File: config.mk
export PLATFORM = ihp-sg13g2
export DESIGN_NAME = alu_result_buffer
export DESIGN_NICKNAME = d
export VERILOG_FILES = /design/src/rtl/alu_result_buffer.sv
export SDC_FILE = /design/constraint.sdc
export NUM_CORES = 1
export LEC_CHECK = 0
export ABC_AREA = 1
export BUFFER_PORTS_ARGS = -buffer_cell sg13g2_buf_2
export CAP_MARGIN = 40
export CORE_ASPECT_RATIO = 1.75
export CORE_UTILIZATION = 50
export DETAILED_ROUTE_END_ITERATION = 10
export PLACE_DENSITY = 0.85
export SLEW_MARGIN = 20
export SYNTH_ARGS = -nofsm -noshare
export SYNTH_HDL_FRONTEND = slang
export SYNTH_SLANG_ARGS = --single-unit
File: constraint.sdc
create_clock -name clock -period 1.1 [get_ports clock]
set_clock_uncertainty 0.15 [all_clocks]
set_input_delay 0 -clock clock [delete_from_list [all_inputs] [get_ports clock]]
set_output_delay 0 -clock clock [all_outputs]
set_load 0.05 [all_outputs]
File: src/rtl/alu_result_buffer.sv
// ---------------------------------------------------------------------------
// alu_result_buffer
//
// Registered output stage that sits directly behind the 32-bit add/subtract
// circuit. Each accepted result is stored together with its signed-overflow
// bit and a destination tag in a 2-entry FIFO. Entries leave in order towards
// the writeback consumer. A sticky overflow flag and a saturating overflow
// event counter are kept for the status/exception logic.
//
// Ports:
//   clock        in   system clock, rising edge
//   reset_n      in   asynchronous active-low reset
//   in_valid     in   upstream result valid
//   in_ready     out  buffer can accept an entry this cycle
//   in_result    in   adder result            [WIDTH-1:0]
//   in_overflow  in   adder signed-overflow bit
//   in_tag       in   destination tag         [TAG_W-1:0]
//   out_valid    out  head entry valid
//   out_ready    in   consumer accepts head entry
//   out_result   out  head entry result       [WIDTH-1:0]
//   out_overflow out  head entry overflow bit
//   out_tag      out  head entry tag          [TAG_W-1:0]
//   out_zero     out  head result equals zero (independent of out_valid)
//   ovf_sticky   out  set by any accepted overflowing entry
//   ovf_count    out  saturating count of accepted overflowing entries
//   clear_ovf    in   synchronous clear of ovf_sticky / ovf_count
// ---------------------------------------------------------------------------
module alu_result_buffer #(
    parameter int WIDTH = 32,
    parameter int TAG_W = 5,
    parameter int CNT_W = 8
) (
    input  logic             clock,
    input  logic             reset_n,
    input  logic             in_valid,
    output logic             in_ready,
    input  logic [WIDTH-1:0] in_result,
    input  logic             in_overflow,
    input  logic [TAG_W-1:0] in_tag,
    output logic             out_valid,
    input  logic             out_ready,
    output logic [WIDTH-1:0] out_result,
    output logic             out_overflow,
    output logic [TAG_W-1:0] out_tag,
    output logic             out_zero,
    output logic             ovf_sticky,
    output logic [CNT_W-1:0] ovf_count,
    input  logic             clear_ovf
);

    localparam logic [CNT_W-1:0] CNT_MAX = '1;
    localparam logic [CNT_W-1:0] CNT_ONE = {{(CNT_W-1){1'b0}}, 1'b1};

    // Two storage slots, addressed by single-bit read/write pointers.
    logic [WIDTH-1:0] result_mem   [2];
    logic             overflow_mem [2];
    logic [TAG_W-1:0] tag_mem      [2];

    logic       wr_ptr;
    logic       rd_ptr;
    logic [1:0] occupancy;

    logic push;
    logic pop;

    // Handshake flags come only from registered occupancy, so in_ready has
    // no combinational dependence on out_ready.
    assign in_ready  = (occupancy != 2'd2);
    assign out_valid = (occupancy != 2'd0);

    assign push = in_valid && in_ready;
    assign pop  = out_valid && out_ready;

    // Head entry is always presented, even when empty; the slot contents
    // simply hold their last value.
    assign out_result   = result_mem[rd_ptr];
    assign out_overflow = overflow_mem[rd_ptr];
    assign out_tag      = tag_mem[rd_ptr];
    assign out_zero     = (out_result == '0);

    // Storage write: an accepted entry lands in the slot at the write pointer.
    always_ff @(posedge clock or negedge reset_n) begin
        if (!reset_n) begin
            result_mem[0]   <= '0;
            result_mem[1]   <= '0;
            overflow_mem[0] <= 1'b0;
            overflow_mem[1] <= 1'b0;
            tag_mem[0]      <= '0;
            tag_mem[1]      <= '0;
        end else if (push) begin
            result_mem[wr_ptr]   <= in_result;
            overflow_mem[wr_ptr] <= in_overflow;
            tag_mem[wr_ptr]      <= in_tag;
        end
    end

    // Pointer and occupancy bookkeeping. A simultaneous push and pop leaves
    // occupancy unchanged while both pointers advance.
    always_ff @(posedge clock or negedge reset_n) begin
        if (!reset_n) begin
            wr_ptr    <= 1'b0;
            rd_ptr    <= 1'b0;
            occupancy <= 2'd0;
        end else begin
            if (push) begin
                wr_ptr <= ~wr_ptr;
            end
            if (pop) begin
                rd_ptr <= ~rd_ptr;
            end
            case ({push, pop})
                2'b10:   occupancy <= occupancy + 2'd1;
                2'b01:   occupancy <= occupancy - 2'd1;
                default: occupancy <= occupancy;
            endcase
        end
    end

    // Overflow status. An overflowing push takes priority over clear_ovf:
    // when both happen together the history restarts at one event.
    always_ff @(posedge clock or negedge reset_n) begin
        if (!reset_n) begin
            ovf_sticky <= 1'b0;
            ovf_count  <= '0;
        end else if (push && in_overflow) begin
            ovf_sticky <= 1'b1;
            if (clear_ovf) begin
                ovf_count <= CNT_ONE;
            end else if (ovf_count != CNT_MAX) begin
                ovf_count <= ovf_count + CNT_ONE;
            end
        end else if (clear_ovf) begin
            ovf_sticky <= 1'b0;
            ovf_count  <= '0;
        end
    end

endmodule
==> impl_metrics.json, run 1 <==
{
  "synth_ff_type": "dfrbpq_1",
  "setup_viol": 124,
  "critPathKind": "reg -> out",
  "die_w_um": 129,
  "place_congestion": 0.514,
  "ir_worst_vdd_v": 0.0144,
  "numPortBuffers": 92,
  "drv_fanout": 1,
  "tapCellCount": 0,
  "hold_viol_final": 0,
  "dp_worst_setup_slack_ns": -0.140,
  "hold_class": "in -> reg",
  "relSlewSlack_pct": 89.4,
  "row_count": 43,
  "coreArea_um2": 15200,
  "r2r_start": "occupancy[0]",
  "fmax_mhz": 626,
  "initial_core_util_pct": 51.0,
  "postRouteAntennaNets": 0,
  "synth-seq-area-share_pct": 56.2,
  "worstMarginPinSlew_ns": 0.266,
  "power.total_uw": 21500,
  "cts-root-buf": "buf_8",
  "clkSinkCount": 89,
  "setup_tns_ns": -19.51,
  "synth.distinct_cells": 22,
  "p_leak_uw": 0.304,
  "grt-ovfl-total": 0,
  "cts_buffers": 17,
  "crit_top_cell": "buf_8",
  "antenna_found_initial": 0,
  "fillers": 364,
  "setup_ws_ns": -0.497,
  "vias": 5258,
  "metal4_length_um": 4110,
  "wl_metal2_um": 14800,
  "path_buf_inv": 3,
  "arrival_ns": 1.45,
  "grt_pass1_wl_um": 34400,
  "synth_cells": 511,
  "syn-num-nets": 554,
  "whs_ns": 0.129,
  "start_kind": "flip-flop",
  "avgViaCountPerCell": 6.58,
  "dr_wl_metal3_um": 8830,
  "cp_top_family": "simple AND/OR/NAND/NOR gates",
  "wl_um": 27800,
  "failed_checks": "fanout limit, setup timing",
  "synth_compound_area_share_pct": 13.6,
  "syn_area_um2": 7760,
  "fin_nets": 829,
  "rsz0062_at_grt": "true",
  "period_share_pct": 145,
  "drt-initial-drc-count": 572,
  "final_common_cell": "o21ai_1",
  "wire_per_inst_um": 34.7,
  "synth_comb_area_leader": "simple AND/OR/NAND/NOR gates",
  "worst_path_largest_cell_delay_ns": 0.22,
  "crit_chain": "buf_8, buf_8, nand2_1, o21ai_1, nor2_1, nand3_1, nor2_1, nand2_2, nor2_2, buf_8",
  "cp_data_required_time_ns": 0.95,
  "cts_tree": "done",
  "cts.path.max_buffers": 2,
  "critPathMaxFanout": 8,
  "finalCriticalPeriod_ns": 1.60,
  "drive_gt1_share_pct": 38.2,
  "pwr_density_cell_nw_per_um2": 1600,
  "drc_errors": 0,
  "synth.ff_latch_count": 89,
  "yosysWarnings": 1,
  "ios": 93,
  "crit_start": "rd_ptr",
  "grt_pass1_vias": 4707,
  "die_y_um": 200,
  "maxSlewViolCount": 0,
  "fin_util_pct": 88.7,
  "synth_mux_area_share_pct": 1.40,
  "dr.pass1.iters": 5,
  "clock_latency_ns": 0.30,
  "synthXorXnorAreaFrac_pct": 0.748,
  "area_growth_pct": 73.9,
  "mostFrequentLayoutCells": "o21ai_1 (97), inv_1 (88), dfrbpq_1 (84)",
  "n_antenna_cell": 0,
  "cp_slowest_cell": "dfrbpq_2",
  "dieArea_um2": 25800,
  "max_cap_violations": 0,
  "h-tree-depth": 4,
  "end_kind": "primary output",
  "clk_pin_slew_ns": 0.03,
  "grt_usage_pct": 12.2,
  "hpwl_um": 13000,
  "synth-simple-area-share_pct": 17.2,
  "min-delay-start": "in_result[14]",
  "grt_max_degree": 17,
  "avgSynthCellArea_um2": 15.2,
  "outcome": "finished with violations"
}
routing by layer:
layer   up-vias  GRT usage (%)  part of all wire (%)
Metal1     2230              -                     -
Metal4        6           2.29                    15
Metal5        -              0                  0.13
Metal3      487           13.8                    32
Metal2     2535           35.3                    53
worst paths after layout:
check	to	slack [ns]	cells past startpoint
max in group asynchronous	result_mem[10]	0.20	4
min in group asynchronous	result_mem[54]	0.28	3
worst max register to register	tag_mem[4]	-0.29	10
worst max-delay path	out_zero	-0.50	10
worst min-delay path	result_mem[14]	0.13	4
worst min register to register	tag_mem[1]	0.14	2
metrics by stage:
stage | instances | cell area [um2]
finish | 799 | 13500
global route | 799 | 13500
CTS | 790 | 12400
detailed placement | 688 | 9380
global placement | 688 | 9380
floorplan | 511 | 8120
repair_timing:
item / in CTS / in global routing
endpoints found under the setup margin: 93 / 126
setup buffers: 33 / 29
endpoints found under the hold margin: 105 / 0
gates resized for setup: 184 / 134
hold buffers: 42 / 0
pin swaps: 30 / 46
cells by family after synthesis:
family / count (synthesis)
XOR/XNOR: 4
buffers and inverters: 122
flip-flops: 89
AO/OA/AOI/OAI: 116
multiplexers: 6
AND/OR/NAND/NOR: 174
cell usage after synthesis, types with 3 or more instances:
cell type / count / area (um2)
a21oi_1: 18 / 163
buf_1: 4 / 29.0
buf_2: 7 / 63.5
buf_4: 11 / 160
dfrbpq_1: 89 / 4360
inv_1: 95 / 517
inv_2: 3 / 21.8
mux2_1: 6 / 109
nand2_1: 130 / 943
nand2_2: 4 / 43.5
nand2b_1: 4 / 36.3
nand3_1: 14 / 127
nor2_1: 16 / 116
o21ai_1: 97 / 880
xnor2_1: 4 / 58.1
worst register-to-register path: stages, from the launching register on:
cell      delay, ns
dfrbpq_2       0.20
inv_4          0.03
nand2_2        0.04
nand2_2        0.11
inv_4          0.05
buf_1          0.10
nand2_2        0.14
buf_8          0.15
buf_16         0.09
nand2_2        0.03
o21ai_1        0.12
registers in the layout, summed over array words and instances, names as in the netlist:
signal,count
rd_ptr,1
overflow_mem,2
ovf_sticky,1
occupancy,2
result_mem,64
wr_ptr,1
ovf_count,8
tag_mem,10
final cells by class:
cell class / count / area, um2 / share of cell area [%]
clock buffers: 25 / 807 / 5.98
clock inverters: 7 / 38.1 / 0.282
inverters: 98 / 575 / 4.26
multi-input cells: 300 / 2890 / 21.4
flip-flops and latches: 89 / 4370 / 32.4
repair buffers: 280 / 4820 / 35.7
power breakdown:
group | switching (uW) | internal (uW)
clock | 1160 | 2280
sequential | 801 | 6320
combinational | 5450 | 5520
total | 7410 | 14100
(Power assumes the default switching activity.)
==> run 2: changes to the inputs <==
--- a/config.mk
+++ b/config.mk
@@ -8,7 +8,6 @@
 export ABC_AREA = 1
 export BUFFER_PORTS_ARGS = -buffer_cell sg13g2_buf_2
 export CAP_MARGIN = 40
-export CORE_ASPECT_RATIO = 1.75
 export CORE_UTILIZATION = 50
 export DETAILED_ROUTE_END_ITERATION = 10
 export PLACE_DENSITY = 0.85
==> run 2 against run 1 <==
Against the previous run:
- the run still ends with fanout limit, setup timing unresolved
- first-iteration DRC count fell by 11%
- worst hold slack got worse by 0.048 ns
- die area fell by 1.3%
- total power fell by 9.2%
- critical path depth did not move
- cell count fell by 0.50%
- combinational power fell by 5%
- utilization fell by 2.2 points
- via count fell by 5.8%
==> impl_metrics.json, run 2 (synthesis results as in run 1) <==
{
  "outcome": "finished with violations",
  "failed_checks": "fanout limit, setup timing",
  "cts_buffers": 17,
  "worst_path_largest_cell_delay_ns": 0.22,
  "initial_core_util_pct": 51.8,
  "dr.pass1.iters": 5,
  "dp_worst_setup_slack_ns": -0.199,
  "p_leak_uw": 0.305,
  "grt_pass1_vias": 4538,
  "crit_top_cell": "nor2_2",
  "placed_area_um2": 9390,
  "setup_ws_ns": -0.614,
  "timing.rr.end": "result_mem[26]",
  "numPortBuffers": 92,
  "grt_max_degree": 17,
  "finalCriticalPeriod_ns": 1.71,
  "dr_wl_metal3_um": 8450,
  "fmax_mhz": 584,
  "reg.largest.list": "result_mem (64), tag_mem (10), ovf_count (8)",
  "hpwl_um": 12500,
  "antenna_found_initial": 0,
  "crit_chain": "buf_16, buf_4, nand2_1, o21ai_1, nor2_1, nand3_1, nor2_2, nand2_2, nor2_2, buf_8",
  "drt-initial-drc-count": 510,
  "cp_slowest_cell": "dfrbpq_2",
  "place_congestion": 0.514,
  "grt_usage_pct": 10.7,
  "rrSetupSlack_ns": -0.14,
  "whs_path_depth": 4,
  "clkSinkCount": 89,
  "cts_tree": "done",
  "tapCellCount": 0,
  "holdPathEnd": "tag_mem[5]",
  "postRouteAntennaNets": 0,
  "fin_area_um2": 13000,
  "wl_um": 24900,
  "grt-ovfl-total": 0,
  "critPathMaxFanout": 7,
  "maxSlewViolCount": 0,
  "critPathKind": "reg -> out",
  "ios": 93,
  "rr_worst_depth": 9,
  "final_common_cell": "o21ai_1",
  "drc_errors": 0,
  "clock_latency_ns": 0.34,
  "avgViaCountPerCell": 6.23,
  "metal4_length_um": 3490,
  "period_share_pct": 156,
  "hold_class": "in -> reg",
  "ir_worst_vdd_v": 0.0255,
  "clk_pin_slew_ns": 0.04,
  "setup_tns_ns": -12.70,
  "die_w_um": 160,
  "n_antenna_cell": 0,
  "wl_metal2_um": 13000,
  "pwr_density_cell_nw_per_um2": 1510,
  "largest_reg_flops": 64,
  "die_y_um": 160,
  "start_kind": "flip-flop",
  "wire_per_inst_um": 31.4,
  "r2r_start": "occupancy[0]",
  "max_cap_violations": 0,
  "arrival_ns": 1.56,
  "rsz0062_at_grt": "true",
  "cts.path.max_buffers": 2,
  "grt_pass1_wl_um": 31200,
  "worstMarginPinSlew_ns": 0.263,
  "cp_data_required_time_ns": 0.95,
  "relSlewSlack_pct": 89.5,
  "fillers": 383,
  "coreArea_um2": 15000,
  "fin_nets": 826,
  "end_kind": "primary output",
  "drv_fanout": 1,
  "min-delay-start": "in_tag[0]",
  "h-tree-depth": 4,
  "setup_viol": 119,
  "cts-root-buf": "buf_4",
  "dieArea_um2": 25500,
  "hold_viol_final": 0,
  "mostFrequentLayoutCells": "o21ai_1 (97), nand2_1 (87), buf_2 (85)",
  "top_register": "result_mem",
  "row_count": 32,
  "drive_gt1_share_pct": 38.2,
  "vias": 4952,
  "area_growth_pct": 67.0
}
run 2: cell type report:
cell class	instances	area, um2	share of cell area (%)
multi-input cells	300	2830	21.9
clock buffers	24	443	3.42
flip-flops and latches	89	4370	33.7
clock inverters	7	38.1	0.294
inverters	98	608	4.69
repair buffers	277	4660	36.0
run 2: metal layers:
metal	vias up	track usage (%)	part of all wire, %
Metal1	2214	-	-
Metal2	2311	30.2	52
Metal3	423	12.9	34
Metal4	4	2.05	14
Metal5	-	0	0.052
run 2: power breakdown:
| group | internal [uW] | total (uW) | switching (uW) |
|---|---|---|---|
| combinational | 5140 | 10400 | 5230 |
| sequential | 6310 | 7030 | 720 |
| clock | 1190 | 2160 | 965 |
| total | 12600 | 19600 | 6910 |
run 2: worst max-delay path, delay by kind of cell (launching register included):
family | cells | cell delay (ns)
AOI/OAI and AO/OA | 1 | 0.10
buffers and inverters | 3 | 0.29
DFF | 1 | 0.22
and+or+nand+nor | 6 | 0.59
run 2: what timing repair did:
item                                   CTS  global route
gates cloned                             0             0
setup buffers                           22            36
setup endpoints to repair               87           121
gates resized for setup                131           164
hold buffers                            42             0
endpoints found under the hold margin  106             0
pin swaps                               24            43
run 2: stage by stage:
| step | util (%) | instances | total power [uW] | hold slack, ns |
|---|---|---|---|---|
| after global placement | 62.7 | 681 | 12600 | 0.0427 |
| after floorplan | - | 511 | 11100 | -0.0530 |
| after detailed placement | 62.7 | 681 | 12800 | 0.0430 |
| final | 86.5 | 795 | 19600 | 0.0816 |
| after CTS | 76.8 | 773 | 16600 | 0.0585 |
| after global routing | 86.5 | 795 | 20200 | 0.0667 |
run 2: how the worst max path moves through the flow:
stage	startpoint	to	slack, ns	depth (start not counted)
2_1_floorplan	rd_ptr	out_zero	-0.19	9
3_3_place_gp	rd_ptr	out_zero	-0.14	9
3_5_place_dp	rd_ptr	out_zero	-0.20	9
4_1_cts	rd_ptr	out_zero	-0.40	10
5_1_grt	rd_ptr	out_zero	-0.64	10
6_report	rd_ptr	out_zero	-0.61	10
==> run 3: changes to the inputs <==
--- a/config.mk
+++ b/config.mk
@@ -8,9 +8,11 @@
 export ABC_AREA = 1
 export BUFFER_PORTS_ARGS = -buffer_cell sg13g2_buf_2
 export CAP_MARGIN = 40
+export CORE_ASPECT_RATIO = 1.2
 export CORE_UTILIZATION = 50
 export DETAILED_ROUTE_END_ITERATION = 10
 export PLACE_DENSITY = 0.85
+export SETUP_SLACK_MARGIN = 0.15
 export SLEW_MARGIN = 20
 export SYNTH_ARGS = -nofsm -noshare
 export SYNTH_HDL_FRONTEND = slang
==> run 3 against run 2 <==
Against the previous run:
- the run still ends with fanout limit, setup timing unresolved
- combinational power down 5%
- critical endpoint unchanged
- maximum frequency is 1.5% higher
- register-to-register slack gained 0.03 ns
- total power down 2.3%
- sequential share of layout area barely moved
- setup slack better by 0.025 ns
- clock power barely moved
- critical path depth grew 1
- utilization fell by 0.10 points
- first-iteration DRC count rose by 14%
- worst hold slack got worse by 0.013 ns
- count of clock-buffer cells in the layout increased by 1
==> impl_metrics.json, run 3 (synthesis results as in run 1) <==
{
  "fin_nets": 826,
  "wl_metal2_um": 13100,
  "avgViaCountPerCell": 6.11,
  "postRouteAntennaNets": 0,
  "timing.rr.end": "ovf_count[1]",
  "die_w_um": 149,
  "rr_worst_depth": 11,
  "register_area_um2": 4370,
  "arrival_ns": 1.54,
  "cp_slowest_cell": "dfrbpq_2",
  "failed_checks": "fanout limit, setup timing",
  "rrSetupSlack_ns": -0.11,
  "vias": 4860,
  "period_share_pct": 154,
  "whs_path_depth": 4,
  "crit_cells": 11,
  "finalCriticalPeriod_ns": 1.69,
  "relSlewSlack_pct": 90.5,
  "drive_gt1_share_pct": 40.3,
  "setup_tns_ns": -7.94,
  "dp_worst_setup_slack_ns": -0.183,
  "worstMarginPinSlew_ns": 0.238,
  "setup_ws_ns": -0.589,
  "n_antenna_cell": 0,
  "multiInputGateArea_um2": 2940,
  "metal4_length_um": 2290,
  "die_y_um": 171,
  "start_kind": "flip-flop",
  "area_growth_pct": 66.9,
  "antenna_found_initial": 0,
  "wl_um": 23400,
  "cp_data_required_time_ns": 0.95,
  "fmax_mhz": 592,
  "grt-ovfl-total": 0,
  "drv_fanout": 1,
  "cts_buffers": 17,
  "h-tree-depth": 4,
  "top_register": "result_mem",
  "cts-root-buf": "buf_4",
  "dpl.cell_count": 678,
  "numPortBuffers": 92,
  "place_congestion": 0.490,
  "cp_top_family": "simple AND/OR/NAND/NOR gates",
  "end_kind": "primary output",
  "mostFrequentLayoutCells": "o21ai_1 (97), inv_1 (88), buf_2 (85)",
  "crit_chain": "buf_8, buf_2, buf_8, nand2_2, o21ai_1, nor2_1, nand3_1, nor2_2, nand2_2, nor2_2, buf_8",
  "drt-initial-drc-count": 581,
  "dr_wl_metal3_um": 8000,
  "fin_cells": 796,
  "grt_pass1_wl_um": 32900,
  "hold_class": "in -> reg",
  "pwr_density_cell_nw_per_um2": 1480,
  "worst_path_largest_cell_delay_ns": 0.20,
  "grt_usage_pct": 11.7,
  "maxSlewViolCount": 0,
  "holdPathEnd": "result_mem[57]",
  "cts_tree": "done",
  "reg.largest.list": "result_mem (64), tag_mem (10), ovf_count (8)",
  "ir_worst_vdd_v": 0.0204,
  "rsz0062_at_grt": "true",
  "clk_pin_slew_ns": 0.04,
  "wire_per_inst_um": 29.4,
  "dr.pass1.iters": 5,
  "r2r_start": "occupancy[0]",
  "initial_core_util_pct": 51.8,
  "grt_max_degree": 17,
  "min-delay-start": "in_result[25]",
  "critPathMaxFanout": 7,
  "drc_errors": 0,
  "largest_reg_flops": 64,
  "critPathKind": "reg -> out",
  "hold_viol_final": 0,
  "p_leak_uw": 0.301,
  "clock_latency_ns": 0.34,
  "setup_viol": 60,
  "cts.path.max_buffers": 2,
  "final_common_cell": "o21ai_1",
  "coreArea_um2": 15000,
  "ios": 93,
  "grt_pass1_vias": 4600,
  "path_buf_inv": 4,
  "hpwl_um": 12300,
  "clkSinkCount": 89,
  "row_count": 35,
  "top_layer_used": "Metal5",
  "outcome": "finished with violations",
  "max_cap_violations": 0,
  "crit_top_cell": "buf_8",
  "tapCellCount": 0,
  "dieArea_um2": 25500,
  "fillers": 406
}
## run 3: metal layers
layer	vias up	track usage [%]
Metal1	2222	-
Metal2	2286	34.1
Metal3	344	14.0
Metal4	8	1.07
Metal5	-	0
## run 3: report_power, final
group / switching [uW] / internal, uW
clock: 931 / 1200
sequential: 736 / 6310
combinational: 5010 / 4920
## run 3: how the worst max path moves through the flow
stage / startpoint / endpoint / slack, ns
2_1_floorplan: rd_ptr / out_zero / -0.19
3_3_place_gp: rd_ptr / out_zero / -0.12
3_5_place_dp: occupancy[1] / result_mem[28] / -0.18
4_1_cts: rd_ptr / out_zero / -0.39
5_1_grt: rd_ptr / out_zero / -0.67
6_report: rd_ptr / out_zero / -0.59
## run 3: final cells by class
class                      count  area share (%)
multi-input combinational    300            22.7
timing repair buffer         277            35.3
inverter                      98            4.50
clock buffer                  25            3.47
clock inverter                 7           0.294
sequential                    89            33.8
## run 3: tightest hold or removal path, stage by stage
cell and delay (ns):
dlygate4sd3_1 0.36, buf_2 0.07, inv_1 0.04, o21ai_1 0.06
## run 3: stage by stage
step                      area (um2)  utilization (%)  power, uW  hold slack (ns)
after floorplan                 8330                -      11300          -0.0530
after global placement          9290             62.0      12500           0.0413
after detailed placement        9310             62.1      12800           0.0443
after CTS                      12400             82.5      17700           0.0641
after global routing           12900             86.4      19800           0.0536
final                          12900             86.4      19100           0.0681
## run 3: timing repair
item / 4_1_cts / 5_1_grt
setup endpoints to repair: 125 / 132
cloned: 0 / 0
setup buffers: 26 / 18
pin swaps: 28 / 31
gates resized for setup: 215 / 82
hold endpoints to repair: 116 / 0
hold buffers: 42 / 0
